==> config.mk <==
export PLATFORM = ihp-sg13g2
export DESIGN_NAME = ps2_host_transmitter
export DESIGN_NICKNAME = d
export VERILOG_FILES = /design/src/rtl/ps2_host_transmitter.sv
export SDC_FILE = /design/constraint.sdc
export NUM_CORES = 1
export LEC_CHECK = 0
export ABC_CLOCK_PERIOD_IN_PS = 3200
export BUFFER_PORTS_ARGS = -buffer_cell sg13g2_buf_2
export CORE_UTILIZATION = 25
export DETAILED_ROUTE_END_ITERATION = 7
export PLACE_DENSITY = 0.36
export SLEW_MARGIN = 20
export SYNTH_ARGS = -nofsm -noshare
export SYNTH_HDL_FRONTEND = slang
export SYNTH_SLANG_ARGS = --single-unit
==> constraint.sdc <==
create_clock -name Clock_50 -period 3.2 [get_ports Clock_50]
set_input_delay 0.64 -clock Clock_50 [delete_from_list [all_inputs] [get_ports Clock_50]]
set_output_delay 0.64 -clock Clock_50 [all_outputs]
set_load 0.05 [all_outputs]
==> src/rtl/ps2_host_transmitter.sv <==
// Host-to-device PS/2 command transmitter: inhibit, request-to-send, 8 data bits,
// odd parity and stop on device clock falling edges, then acknowledge check.
module ps2_host_transmitter #(
  parameter int unsigned INHIBIT_CYCLES = 5000,
  parameter int unsigned TIMEOUT_CYCLES = 750000
) (
  input  logic       Clock_50,
  input  logic       Reset,
  input  logic [7:0] TX_data,
  input  logic       TX_start,
  output logic       TX_busy,
  output logic       TX_done,
  output logic       TX_error,
  input  logic       PS2_clock,
  input  logic       PS2_data,
  output logic       PS2_clock_drive_low,
  output logic       PS2_data_drive_low
);

  localparam int INH_W = $clog2(INHIBIT_CYCLES + 1);
  localparam int TO_W  = $clog2(TIMEOUT_CYCLES + 1);
  localparam logic [INH_W-1:0] INH_LAST = INH_W'(INHIBIT_CYCLES - 1);
  localparam logic [TO_W-1:0]  TO_LAST  = TO_W'(TIMEOUT_CYCLES - 1);

  typedef enum logic [2:0] {
    S_TX_IDLE,
    S_TX_INHIBIT,
    S_TX_RTS,
    S_TX_DATA,
    S_TX_PARITY,
    S_TX_STOP,
    S_TX_ACK,
    S_TX_WAIT_IDLE
  } tx_state_t;

  tx_state_t        state, state_nxt;
  logic [INH_W-1:0] inh_cnt, inh_cnt_nxt;
  logic [TO_W-1:0]  to_cnt, to_cnt_nxt;
  logic [2:0]       bit_idx, bit_idx_nxt;
  logic [7:0]       tx_byte;
  logic             latch_byte;
  logic             busy_nxt, done_nxt, error_nxt, clk_low_nxt, dat_low_nxt;
  logic             ps2_clk_p0, ps2_clk_p1, ps2_clk_p2;
  logic             ps2_dat_p0, ps2_dat_p1;
  logic             clk_fall, in_xfer;

  function automatic logic odd_parity(input logic [7:0] b);
    return ~^b;
  endfunction

  // Synchronizer stage: p0/p1 metastability flops, p2 holds previous clock for edge detect
  always_ff @(posedge Clock_50) begin
    ps2_clk_p0 <= PS2_clock;
    ps2_clk_p1 <= ps2_clk_p0;
    ps2_clk_p2 <= ps2_clk_p1;
    ps2_dat_p0 <= PS2_data;
    ps2_dat_p1 <= ps2_dat_p0;
  end

  assign clk_fall = ~ps2_clk_p1 & ps2_clk_p2;
  assign in_xfer  = (state == S_TX_DATA) || (state == S_TX_PARITY) ||
                    (state == S_TX_STOP) || (state == S_TX_ACK) ||
                    (state == S_TX_WAIT_IDLE);

  always_comb begin
    state_nxt   = state;
    inh_cnt_nxt = inh_cnt;
    to_cnt_nxt  = to_cnt;
    bit_idx_nxt = bit_idx;
    busy_nxt    = TX_busy;
    done_nxt    = 1'b0;
    error_nxt   = 1'b0;
    clk_low_nxt = PS2_clock_drive_low;
    dat_low_nxt = PS2_data_drive_low;
    latch_byte  = 1'b0;

    case (state)
      S_TX_IDLE: begin
        clk_low_nxt = 1'b0;
        dat_low_nxt = 1'b0;
        if (TX_start) begin
          latch_byte  = 1'b1;
          busy_nxt    = 1'b1;
          clk_low_nxt = 1'b1;
          inh_cnt_nxt = '0;
          state_nxt   = S_TX_INHIBIT;
        end
      end
      S_TX_INHIBIT: begin
        if (inh_cnt == INH_LAST) begin
          dat_low_nxt = 1'b1;
          state_nxt   = S_TX_RTS;
        end else begin
          inh_cnt_nxt = inh_cnt + INH_W'(1);
        end
      end
      S_TX_RTS: begin
        clk_low_nxt = 1'b0;
        to_cnt_nxt  = '0;
        bit_idx_nxt = '0;
        state_nxt   = S_TX_DATA;
      end
      S_TX_DATA: begin
        if (clk_fall) begin
          dat_low_nxt = ~tx_byte[bit_idx];
          bit_idx_nxt = bit_idx + 3'd1;
          if (bit_idx == 3'd7) state_nxt = S_TX_PARITY;
        end
      end
      S_TX_PARITY: begin
        if (clk_fall) begin
          dat_low_nxt = ~odd_parity(tx_byte);
          state_nxt   = S_TX_STOP;
        end
      end
      S_TX_STOP: begin
        if (clk_fall) begin
          dat_low_nxt = 1'b0;
          state_nxt   = S_TX_ACK;
        end
      end
      S_TX_ACK: begin
        if (clk_fall) begin
          if (!ps2_dat_p1) begin
            state_nxt = S_TX_WAIT_IDLE;
          end else begin
            error_nxt   = 1'b1;
            busy_nxt    = 1'b0;
            dat_low_nxt = 1'b0;
            state_nxt   = S_TX_IDLE;
          end
        end
      end
      S_TX_WAIT_IDLE: begin
        if (ps2_clk_p1 && ps2_dat_p1) begin
          done_nxt  = 1'b1;
          busy_nxt  = 1'b0;
          state_nxt = S_TX_IDLE;
        end
      end
      default: state_nxt = S_TX_IDLE;
    endcase

    // The watchdog overrides any in-flight transition so done and error stay exclusive
    if (in_xfer) begin
      if (to_cnt == TO_LAST) begin
        clk_low_nxt = 1'b0;
        dat_low_nxt = 1'b0;
        error_nxt   = 1'b1;
        done_nxt    = 1'b0;
        busy_nxt    = 1'b0;
        state_nxt   = S_TX_IDLE;
      end else begin
        to_cnt_nxt = to_cnt + TO_W'(1);
      end
    end
  end

  // Control stage: FSM state, counters and registered pad/handshake outputs
  always_ff @(posedge Clock_50) begin
    if (Reset) begin
      state               <= S_TX_IDLE;
      inh_cnt             <= '0;
      to_cnt              <= '0;
      bit_idx             <= '0;
      TX_busy             <= 1'b0;
      TX_done             <= 1'b0;
      TX_error            <= 1'b0;
      PS2_clock_drive_low <= 1'b0;
      PS2_data_drive_low  <= 1'b0;
    end else begin
      state               <= state_nxt;
      inh_cnt             <= inh_cnt_nxt;
      to_cnt              <= to_cnt_nxt;
      bit_idx             <= bit_idx_nxt;
      TX_busy             <= busy_nxt;
      TX_done             <= done_nxt;
      TX_error            <= error_nxt;
      PS2_clock_drive_low <= clk_low_nxt;
      PS2_data_drive_low  <= dat_low_nxt;
    end
  end

  always_ff @(posedge Clock_50) begin
    if (latch_byte) tx_byte <= TX_data;
  end

endmodule

# Word-level counts from Yosys, hierarchy flattened
# Index checks and enable logic that the tools add are counted.
# word_totals
register_bits	57
inputBits	13
out_inout_bits	5
elab_cells	99
# classes
add_sub_neg	3
n_lt_le_gt_ge	1
eq_ne	13
muxes	52
n_bitwise	4
n_reduce_logical	11
# op_table
op	n
20-bit two-way mux	3
3-bit two-way mux	12
1-bit two-way mux	28
13-bit two-way mux	2
13-bit one-hot mux with 2 select lines	1
3-bit one-hot mux with 8 select lines	1
20-bit by 1-bit adder with 20-bit output (second input constant)	1
20-bit == test (second input constant)	1
3-bit == test (second input constant)	5
13-bit by 1-bit adder with 13-bit output (second input constant)	1
13-bit == test (second input constant)	1
8-bit XNOR reduction	1
3-bit by 2-bit == test with 1-bit output (second input constant)	2
2-bit inequality test (second input constant)	3
1-bit one-hot mux with 6 select lines	1
3-bit one-hot mux with 2 select lines	1
1-bit logical OR	4
3-bit by 4-bit less-than comparator with 1-bit output (second input constant)	1
2-bit nonzero test	2
3-bit by 1-bit adder with 3-bit output (second input constant)	1
1-bit binary-select mux with 3-bit select	1
3-bit by 1-bit == test with 1-bit output (second input constant)	1
3-bit logical NOT	1
1-bit NOT	3
other kinds (6)	6

# Longest topological paths before layout
# Gate-level depths: netlist of run 1.
# logic_depth
depth_word	7
mapped_depth	7
mapped_depth_nobuf	5

# Worst setup path after synthesis of run 1
# Ideal clock, no wire load.
# synth_timing
path_type	input to register
startpoint	input port TX_start
endpoint	register inh_cnt[3]
setup_time_ns	0.122
arrival_ns	1.338
required_ns	3.078
path_slack_ns	1.740
stages	6
path_buffers	1
path_cell_list	nor2b_1 -> nand2_1 -> nand2b_1 -> buf_1 -> nor2_1 -> mux2_1
# synth_via
elab_chain_len	2
# synth_lines
item	line_no	text
from (decl)	10	input logic TX_start,
2-bit inequality test (no line)	-	
3-bit AND reduction (no line)	-	
to (signal assigned)	173	inh_cnt <= inh_cnt_nxt;
to (decl)	37	logic [INH_W-1:0] inh_cnt, inh_cnt_nxt;
# No other way between the ends.
# A chain may end at the register's enable or synchronous reset.

# Worst setup path in the final report of run 1
# layout_timing
startpoint	register to_cnt[1]
endpoint	register to_cnt[19]
# layout_via
elab_chain_len	3
elab_cells_between_ends	4
classes_between	add/sub: 1; eq/ne: 1; mux: 2
# layout_lines
item	line_no	text
from (decl)	38	logic [TO_W-1:0] to_cnt, to_cnt_nxt;
from (signal assigned)	174	to_cnt <= to_cnt_nxt;
20-bit by 1-bit adder with 20-bit output or 20-bit == test (tied branches)	154, 146	
20-bit two-way mux (*)	146	if (to_cnt == TO_LAST) begin
20-bit two-way mux (*)	145	if (in_xfer) begin
# Every way passes the cells marked *; elsewhere a longest branch is shown, timed or not.

==> results of run 1 <==
[power by group through the flow]
stage	logic, uW	registers, uW	clock network (uW)
2_1_floorplan	73.5	1010	0
3_3_place_gp	97.1	1010	0
3_5_place_dp	95.3	1010	0
4_1_cts	96.1	1000	1070
5_1_grt	107	1010	1100
6_report	94.3	1000	1050
[final timing paths]
path	from	endpoint	slack, ns	depth (start not counted)
worst max register to register	to_cnt[1]$_SDFF_PP0_	to_cnt[19]$_SDFF_PP0_	1.65	7
worst max-delay path	to_cnt[1]$_SDFF_PP0_	to_cnt[19]$_SDFF_PP0_	1.65	7
worst min-delay path	ps2_dat_p0$_DFF_P_	ps2_dat_p1$_DFF_P_	0.19	0
worst min register to register	ps2_dat_p0$_DFF_P_	ps2_dat_p1$_DFF_P_	0.19	0
[cells by family after synthesis]
kind of cell,after synthesis,share of synthesized area (%)
buffers and inverters,29,4.637
other,1,0.1220
multiplexers,23,7.352
flip-flops,57,46.95
AO/OA/AOI/OAI,81,13.36
AND/OR/NAND/NOR,164,25.14
XOR/XNOR,10,2.441
[metrics by stage]
step / instance area, um^2 / utilization, % / hold slack (ns) / worst slack, ns
floorplan: 6354 / - / 0.1836 / 1.740
global route: 7234 / 31.15 / 0.1966 / 1.560
global placement: 6447 / 27.76 / 0.1853 / 1.447
finish: 7234 / 31.15 / 0.1937 / 1.653
detailed placement: 6447 / 27.76 / 0.1880 / 1.436
CTS: 7234 / 31.15 / 0.1958 / 1.660
[cell type report]
class / instances / area share, %
multi-input combinational: 278 / 39.70
timing repair buffer: 39 / 4.339
tie: 57 / 5.719
inverter: 10 / 0.7524
sequential: 57 / 38.60
clock buffer: 17 / 10.36
clock inverter: 7 / 0.5267
[synth_stat cells (7+ instances only)]
library cell / count / area [um^2]
and2_1: 12 / 108.9
mux2_1: 22 / 399.2
nand2b_1: 15 / 136.1
nand2_1: 32 / 232.2
xnor2_1: 8 / 116.1
nor3_1: 7 / 63.50
inv_1: 10 / 54.43
buf_1: 11 / 79.83
nor2b_1: 9 / 81.65
a21oi_1: 38 / 344.7
o21ai_1: 26 / 235.9
nor2_1: 31 / 225.0
nand3_1: 14 / 127.0
dfrbpq_1: 57 / 2792
nand4_1: 16 / 174.2
[registers in the layout (all words and copies together) (netlist names), 3 cells and up]
name and flops:
bit_idx 3, inh_cnt 13, state 3, to_cnt 20
tx_byte 8
[metal layers]
layer   routed length [um]  global-route usage [%]  vias up
Metal1                   -                       -     1473
Metal2                5875                   10.52     1196
Metal3                5101                   7.758       22
Metal4                  43                       0        0
Metal5                   0                       0        -
[layout by cell type (no fill, tap or decap), types with 9 or more instances in the layout]
cell / synthesis / layout
nand3_1: 14 / 14
buf_16: 0 / 16
mux2_1: 22 / 22
nand2_1: 32 / 32
dfrbpq_1: 57 / 57
tiehi: 1 / 57
nor2_1: 31 / 31
nor2b_1: 9 / 9
and2_1: 12 / 12
nand2b_1: 15 / 15
inv_1: 10 / 17
buf_2: 2 / 17
a21oi_1: 38 / 38
buf_1: 11 / 22
o21ai_1: 26 / 26
nand4_1: 16 / 16
==> metrics.md, run 1 <==
| Metric | Value |
|---|---|
| Sw frac | about 17% |
| Leakage | roughly 1.0 uW |
| Cts bufs inserted | 17 |
| Final Hold Vio Count | 0 |
| Internal Power | roughly 1800 uW |
| Nets | around 470 |
| First-pass GRT wire length | between 15,000 and 20,000 um |
| Syn-to-layout area delta | 21.63% |
| Crit path cell chain | nand4_1, buf_1, nor4_2, buf_1, nand4_1, mux2_1, a21oi_2 |
| Achievable frequency | about 650 MHz |
| Antenna-violating nets left | 0 |
| Failing checks | max-fanout violations |
| GP Congestion | about 0.46 |
| CP Capture Type | flop |
| Synth unique cells | 35 |
| Initial antenna violation count | 0 |
| Warnings, synthesis | 1 |
| Share of cells above drive strength 1 | between 8 and 9% |
| Critical path's slowest cell | nor4_2 |
| Final Critical Period | between 1.5 and 2 ns |
| Synthesized cell area | roughly 5900 um^2 |
| Setup CP Type | flop to flop |
| Routed WL per cell | ~24 um |
| N_diodes | 0 |
| Root buf cell | buf_8 |
| Worst-margin pin slew | between 0.3 and 0.4 ns |
| Via Count | around 2,700 |
| HPWL Detailed | about 8000 um |
| DRT iter0 DRCs | 125 |
| TritonCTS clock tree | done |
| Grt ovf | 0 |
| Worst Setup Start Kind | flop |
| Period Utilization, post-route | between 40 and 50% |
| Slew HR | 85.47% |
| Psw | ~360 uW |
| Status | finished, violations left |
| Max Cap Viol | 0 |
| Placeable Area | between 20,000 and 25,000 um^2 |
| Initial Util | between 20% and 30% |
| Setup-failing EPs final | 0 |
| Cell Pwr Density | around 300 nW/um^2 |
| Largest delay share family, worst path | simple AND/OR/NAND/NOR gates |
| Crit path DAT | roughly 1.7 ns |
| Post-CTS Hold Buffers | 0 |
| Register area share after synthesis | between 40% and 50% |
| Clock network fraction of design power | about half |
| Setup TNS | 0 ns |
| Tot Pwr | around 2100 uW |
| Post-cts sizing count | 0 |
| Clock sinks | 57 |
| Post-CTS setup buffer count | 0 |
| Drt pass-1 iters | 4 |
| Sequential Power Share | around 47% |
| DIE AREA | between 30,000 and 40,000 um^2 |
| Worst min path class | flop to flop |
| Port Buffers | 17 |
| Placed Cells incl. Taps | roughly 440 |
| Vias in the first global route | around 2,900 |
| Total GRT Usage | under 10% |
| Drt total wl | around 11,000 um |
| # Taps | 0 |
| CP required | about 3.4 ns |
| Critical path peak fanout | 8 |
| Post-route insts no fill | 465 |
| Number of remaining DRC errors | 0 |
| CP Buf/Inv Count | 2 |
| I/O Pins | 18 |
| Syn Area/Cell | around 16 um^2 |
| Mean number of vias per cell | 5.787 |
| Multi-input gate area | 2872 um^2 |
| Largest net degree at the start of global routing | 17 |
| CTS clk-pin slew, worst paths | approximately 0.03 ns |
| Clk_skew | slightly above 0.005 ns |
| Placement Rows | 40 |
| Worst skew pair latency | ~0.29 ns |
| Peak per-stage delay on the critical path | about 0.28 ns |
| Cells after synthesis | 365 |
| Most used DFF post-synth | dfrbpq_1 |
| Bufs on Longest Clock Path | 2 |
| Die Ht | approximately 190 um |
| Combinational group share of total power | under 10% |
| Pins Over Slew Limit | 0 |
| Unrepaired setup endpoints after global routing | false |
| Synth Register Bits | 57 |
| Fillers | roughly 1,600 |
| Register area | about 2800 um^2 |
| Pins over their fanout limit | 1 |
| # H-tree levels | 4 |
| Die X | around 190 um |
| VDD IR-drop max | 0.003885 V |
(Power assumes the default switching activity.)
==> run 2, diff against run 1 <==
--- a/config.mk
+++ b/config.mk
@@ -5,7 +5,7 @@
 export SDC_FILE = /design/constraint.sdc
 export NUM_CORES = 1
 export LEC_CHECK = 0
-export ABC_CLOCK_PERIOD_IN_PS = 3200
+export ABC_CLOCK_PERIOD_IN_PS = 1500
 export BUFFER_PORTS_ARGS = -buffer_cell sg13g2_buf_2
 export CORE_UTILIZATION = 25
 export DETAILED_ROUTE_END_ITERATION = 7
==> constraint.sdc (replaced) <==
create_clock -name Clock_50 -period 1.5 [get_ports Clock_50]
set_input_delay 0.3 -clock Clock_50 [delete_from_list [all_inputs] [get_ports Clock_50]]
set_output_delay 0.3 -clock Clock_50 [all_outputs]
set_load 0.05 [all_outputs]
==> run 2 against run 1 <==
Largest power group unchanged. Clock-buffer cell count unchanged. Largest cell class unchanged. Critical path type unchanged. The flow still finishes with violations (max-fanout violations). Sequential share of layout area down 0.53 points. Cell count up 2.2%. First-iteration DRC count down 4.8%. Power up 110%.
==> metrics.md, run 2 (synthesis gave the netlist of run 1 again) <==
| Metric | Value |
|---|---|
| GP Congestion | approximately 0.46 |
| Largest delay share family, worst path | simple AND/OR/NAND/NOR gates |
| CP required | about 1.7 ns |
| Largest reg by FF count | to_cnt |
| First-pass GRT wire length | between 15,000 and 20,000 um |
| Largest net degree at the start of global routing | 17 |
| Setup TNS | 0 ns |
| Slew HR | just under 90% |
| I/O Pins | 18 |
| Peak per-stage delay on the critical path | between 0.2 and 0.25 ns |
| Worst Setup Start Kind | flop |
| WL Metal3 | 5042 um |
| Min-delay src | PS2_data |
| Initial antenna violation count | 0 |
| Vias in the first global route | 2,850 |
| Final Critical Period | between 1 and 1.5 ns |
| Critical path's slowest cell | dfrbpq_1 |
| Worst skew pair latency | approximately 0.3 ns |
| Placement Rows | 40 |
| Die X | approximately 190 um |
| DRT iter0 DRCs | ~120 |
| Post-CTS Hold Buffers | 0 |
| Unrepaired setup endpoints after global routing | false |
| Clk_skew | 0.008527 ns |
| Hold Path Depth | 1 |
| Crit path DAT | between 1 and 1.5 ns |
| Die Ht | 189.2 um |
| Antenna-violating nets left | 0 |
| Commonest cells after routing, fill and taps aside | dfrbpq_1 (57), tiehi (57), a21oi_1 (38) |
| Cts bufs inserted | 17 |
| Total GRT Usage | about 4.5% |
| Nets | approximately 480 |
| Crit path cell chain | and3_1, and4_1, a21o_1, buf_1, a21oi_1, mux2_1 |
| VDD IR-drop max | roughly 0.0070 V |
| Routed WL per cell | 23.17 um |
| Achievable frequency | 765.8 MHz |
| Root buf cell | buf_8 |
| Initial Util | roughly a quarter |
| Drt pass-1 iters | 4 |
| Failing checks | max-fanout violations |
| Clock sinks | 57 |
| # H-tree levels | 4 |
| Worst min path class | input port to flop |
| # Taps | 0 |
| Post-cts sizing count | 0 |
| Critical path peak fanout | 7 |
| Flop2flop setup slack | roughly 0.19 ns |
| Leakage | around 1.0 uW |
| Mean number of vias per cell | about 5.6 |
| Final Hold Vio Count | 0 |
| PnR worst setup slack | around 0.19 ns |
| Hold EP | ps2_dat_p0$_DFF_P_ |
| Metal4 Routed Length | 99 um |
| Via Count | around 2,700 |
| Bufs on Longest Clock Path | 2 |
| HPWL Detailed | 8267 um |
| Period Utilization, post-route | 87.06% |
| DIE AREA | 35,810 um^2 |
| CP Buf/Inv Count | 1 |
| Placeable Area | about 23,000 um^2 |
| Status | finished, violations left |
| Setup CP Type | flop to flop |
| FF-to-FF Start | inh_cnt[0]$_SDFFE_PP0P_ |
| Max reg flops | 20 |
| N_diodes | 0 |
| Syn-to-layout area delta | 23.31% |
| Pins over their fanout limit | 1 |
| Post-CTS setup buffer count | 0 |
| Port Buffers | 17 |
| Setup-failing EPs final | 0 |
| Biggest regs | to_cnt x20, inh_cnt x13, tx_byte x8 |
| Max Cap Viol | 0 |
| Pins Over Slew Limit | 0 |
| TritonCTS clock tree | done |
| CP Capture Type | flop |
| Reg2reg end | inh_cnt[5]$_SDFFE_PP0P_ |
| Share of cells above drive strength 1 | about a tenth |
| Number of remaining DRC errors | 0 |
| CTS clk-pin slew, worst paths | 0.03 ns |
| Critical Path Start | inh_cnt[0]$_SDFFE_PP0P_ |
| Cell Pwr Density | between 600 and 700 nW/um^2 |
| Dpl ws | 0.1922 ns |
| Drt total wl | between 10,000 and 15,000 um |
| Worst Reg2Reg Path Length in Cells | 6 |
| Grt ovf | 0 |
| WL Metal2 | 5863 um |
| Worst-margin pin slew | between 0.3 and 0.4 ns |
[run 2: cell type report]
| class | count | area (um^2) |
|---|---|---|
| Timing Repair Buffer | 49 | 413.7 |
| Fill cell | 1562 | 15890 |
| Tie cell | 57 | 413.7 |
| Inverter | 10 | 54.43 |
| Multi-Input combinational cell | 278 | 2872 |
| Clock buffer | 17 | 749.3 |
| Clock inverter | 7 | 38.10 |
| Sequential cell | 57 | 2792 |
[run 2: how the worst max path moves through the flow]
stage | endpoint | slack, ns | cells after the start
after CTS | inh_cnt[5]$_SDFFE_PP0P_ | 0.17 | 6
after floorplan | to_cnt[19]$_SDFF_PP0_ | 0.27 | 6
after global routing | to_cnt[13]$_SDFF_PP0_ | 0.04 | 6
after detailed placement | inh_cnt[5]$_SDFFE_PP0P_ | 0.19 | 6
final | inh_cnt[5]$_SDFFE_PP0P_ | 0.19 | 6
after global placement | to_cnt[12]$_SDFF_PP0_ | 0.18 | 6
[run 2: power breakdown]
part           internal [uW]  switching, uW
Clock                   1610            599
Combinational           95.5            115
Sequential              2110           29.5
[run 2: through the flow]
stage               instances  power, uW  utilization, %  area (um^2)  hold slack (ns)
finish                    475       4557           31.58         7334          0.08830
CTS                       475       4614           31.58         7334          0.06648
detailed placement        451       2369           28.19         6546           0.1842
global placement          451       2370           28.19         6546           0.1861
global route              475       4713           31.58         7334          0.04659
floorplan                 421       2309               -         6354           0.1836
[run 2: metal layers]
| metal | track usage (%) | part of all wire [%] |
|---|---|---|
| Metal2 | 10.71 | 53 |
| Metal3 | 7.595 | 46 |
| Metal4 | 0 | 0.90 |
| Metal5 | 0 | 0 |
==> run 3, diff against run 2 <==
--- a/config.mk
+++ b/config.mk
@@ -6,10 +6,10 @@
 export NUM_CORES = 1
 export LEC_CHECK = 0
 export ABC_CLOCK_PERIOD_IN_PS = 1500
-export BUFFER_PORTS_ARGS = -buffer_cell sg13g2_buf_2
 export CORE_UTILIZATION = 25
 export DETAILED_ROUTE_END_ITERATION = 7
-export PLACE_DENSITY = 0.36
+export DONT_BUFFER_PORTS = 1
+export PLACE_DENSITY = 0.35
 export SLEW_MARGIN = 20
 export SYNTH_ARGS = -nofsm -noshare
 export SYNTH_HDL_FRONTEND = slang
==> run 3 against run 2 <==
The run still ends with max-fanout violations unresolved. Via count fell by 0.79%. Cell count down 3.2%. Utilization fell by 0.63 points. Non-clock buffer count decreased by 15. Wire length increased by 2.9%. Sequential power hardly changed. Largest cell class unchanged. Cell area is 2.0% lower. Power fell by 0.17%. Combinational power is 13% lower. Critical path depth down 1. Worst setup slack worse by 0.069 ns. Register-to-register slack lost 0.07 ns.
==> metrics.md, run 3 (synthesis gave the netlist of run 1 again) <==
| Metric | Value |
|---|---|
| Antenna-violating nets left | 0 |
| Via Count | 2,651 |
| Final Hold Vio Count | 0 |
| First-pass GRT wire length | around 18,000 um |
| Placement Rows | 40 |
| CP Capture Type | flop |
| TritonCTS clock tree | done |
| # Taps | 0 |
| Placeable Area | roughly 23,000 um^2 |
| Register area | roughly 2800 um^2 |
| Clk_skew | between 0.002 and 0.0025 ns |
| Status | finished, violations left |
| I/O Pins | 18 |
| Biggest regs | to_cnt x20, inh_cnt x13, tx_byte x8 |
| Largest reg by FF count | to_cnt |
| Drt pass-1 iters | 4 |
| Port Buffers | 0 |
| Grt ovf | 0 |
| DIE AREA | about 36,000 um^2 |
| Clock sinks | 57 |
| CTS clk-pin slew, worst paths | ~0.03 ns |
| GP Congestion | ~0.46 |
| PnR worst setup slack | ~0.13 ns |
| Root buf cell | buf_8 |
| Worst skew pair latency | slightly below 0.3 ns |
| # H-tree levels | 4 |
| Die X | between 150 and 200 um |
| Nets | about 470 |
| Final Critical Period | between 1 and 1.5 ns |
| Max Cap Viol | 0 |
| Syn-to-layout area delta | 20.84% |
| Drt total wl | approximately 11,000 um |
| CP required | approximately 1.7 ns |
| Worst min path class | input port to flop |
| Bufs on Longest Clock Path | 2 |
| Pins Over Slew Limit | 0 |
| Achievable frequency | around 730 MHz |
| Pins over their fanout limit | 1 |
| Initial antenna violation count | 0 |
| Period Utilization, post-route | 91.64% |
| Max reg flops | 20 |
| Crit path DAT | between 1.5 and 2 ns |
| Setup-failing EPs final | 0 |
| Slew HR | 88.14% |
| Share of cells above drive strength 1 | between 5 and 6% |
| Vias in the first global route | between 2,000 and 3,000 |
| HPWL Detailed | 8431 um |
| Largest net degree at the start of global routing | 32 |
| Cts bufs inserted | 17 |
| Commonest cells after routing, fill and taps aside | dfrbpq_1 (57), tiehi (57), a21oi_1 (38) |
| Mean number of vias per cell | 5.763 |
| Die Ht | 189.2 um |
| Multi-input gate area | 2883 um^2 |
| VDD IR-drop max | just over 0.005 V |
| Critical path peak fanout | 5 |
| Setup CP Type | flop to flop |
| Worst-margin pin slew | 0.2973 ns |
| Number of remaining DRC errors | 0 |
| Initial Util | 25.61% |
| Dpl ws | ~0.13 ns |
| Routed WL per cell | approximately 25 um |
| Post-CTS setup buffer count | 0 |
| DRT iter0 DRCs | between 100 and 150 |
| Fillers | around 1,600 |
| Leakage | between 1 and 1.5 uW |
| Post-CTS Hold Buffers | 0 |
| N_diodes | 0 |
| Total GRT Usage | about 4.6% |
| Worst Setup Start Kind | flop |
| Failing checks | max-fanout violations |
| Cell Pwr Density | around 630 nW/um^2 |
| Unrepaired setup endpoints after global routing | false |
| Setup TNS | 0 ns |
[run 3: cell types whose count changed in the layout (fill, tap and decap cells not counted), sizes merged]
cell  change
buf      -15
[run 3: timing repair]
action | 4_1_cts | 5_1_grt
gates resized for setup | 0 | 1
hold endpoints to repair | 0 | 0
endpoints found under the setup margin | 0 | 1
[run 3: path summary, 6_finish.rpt]
| path | start | to | slack [ns] | cells after the start |
|---|---|---|---|---|
| hold / removal | PS2_data | ps2_dat_p0$_DFF_P_ | 0.04 | 0 |
| setup / recovery | to_cnt[10]$_SDFF_PP0_ | state[1]$_SDFF_PP0_ | 0.13 | 5 |
| hold reg to reg | ps2_dat_p0$_DFF_P_ | ps2_dat_p1$_DFF_P_ | 0.19 | 0 |
| setup reg to reg | to_cnt[10]$_SDFF_PP0_ | state[1]$_SDFF_PP0_ | 0.13 | 5 |
[run 3: power by group]
| part | internal [uW] | switching [uW] | total [uW] |
|---|---|---|---|
| clock | 1610 | 614 | 2220 |
| combinational | 84.5 | 97.4 | 182 |
| sequential | 2110 | 36.6 | 2150 |
| total | 3800 | 748 | 4550 |
[run 3: per-stage QoR]
step	std cells	hold slack (ns)	total power, uW	utilization [%]	cell area (um^2)
floorplan	421	0.1836	2309	-	6354
global placement	436	0.1849	2349	27.51	6389
detailed placement	436	0.1892	2348	27.51	6389
CTS	460	0.01737	4603	30.90	7176
global route	460	0.007256	4699	30.95	7187
finish	460	0.03653	4549	30.95	7187
[run 3: worst max-delay path, cell delays in order (launching register included)]
cell	delay [ns]
dfrbpq_1	0.20
nor4_1	0.19
nand4_1	0.25
nor2_1	0.30
a21o_1	0.25
nor2_1	0.06
[run 3: final cells by class]
class | instances | area share [%]
clock buffers | 17 | 10.43
inverters | 10 | 0.7574
repair buffers | 34 | 3.560
flip-flops and latches | 57 | 38.85
clock inverters | 7 | 0.5302
multi-input cells | 278 | 40.12
tie cells | 57 | 5.756
[run 3: layer usage]
metal | global-route usage (%) | wire, um
Metal3 | 7.979 | 5300
Metal5 | 0 | 0
Metal4 | 0.04981 | 134
Metal2 | 10.43 | 5894
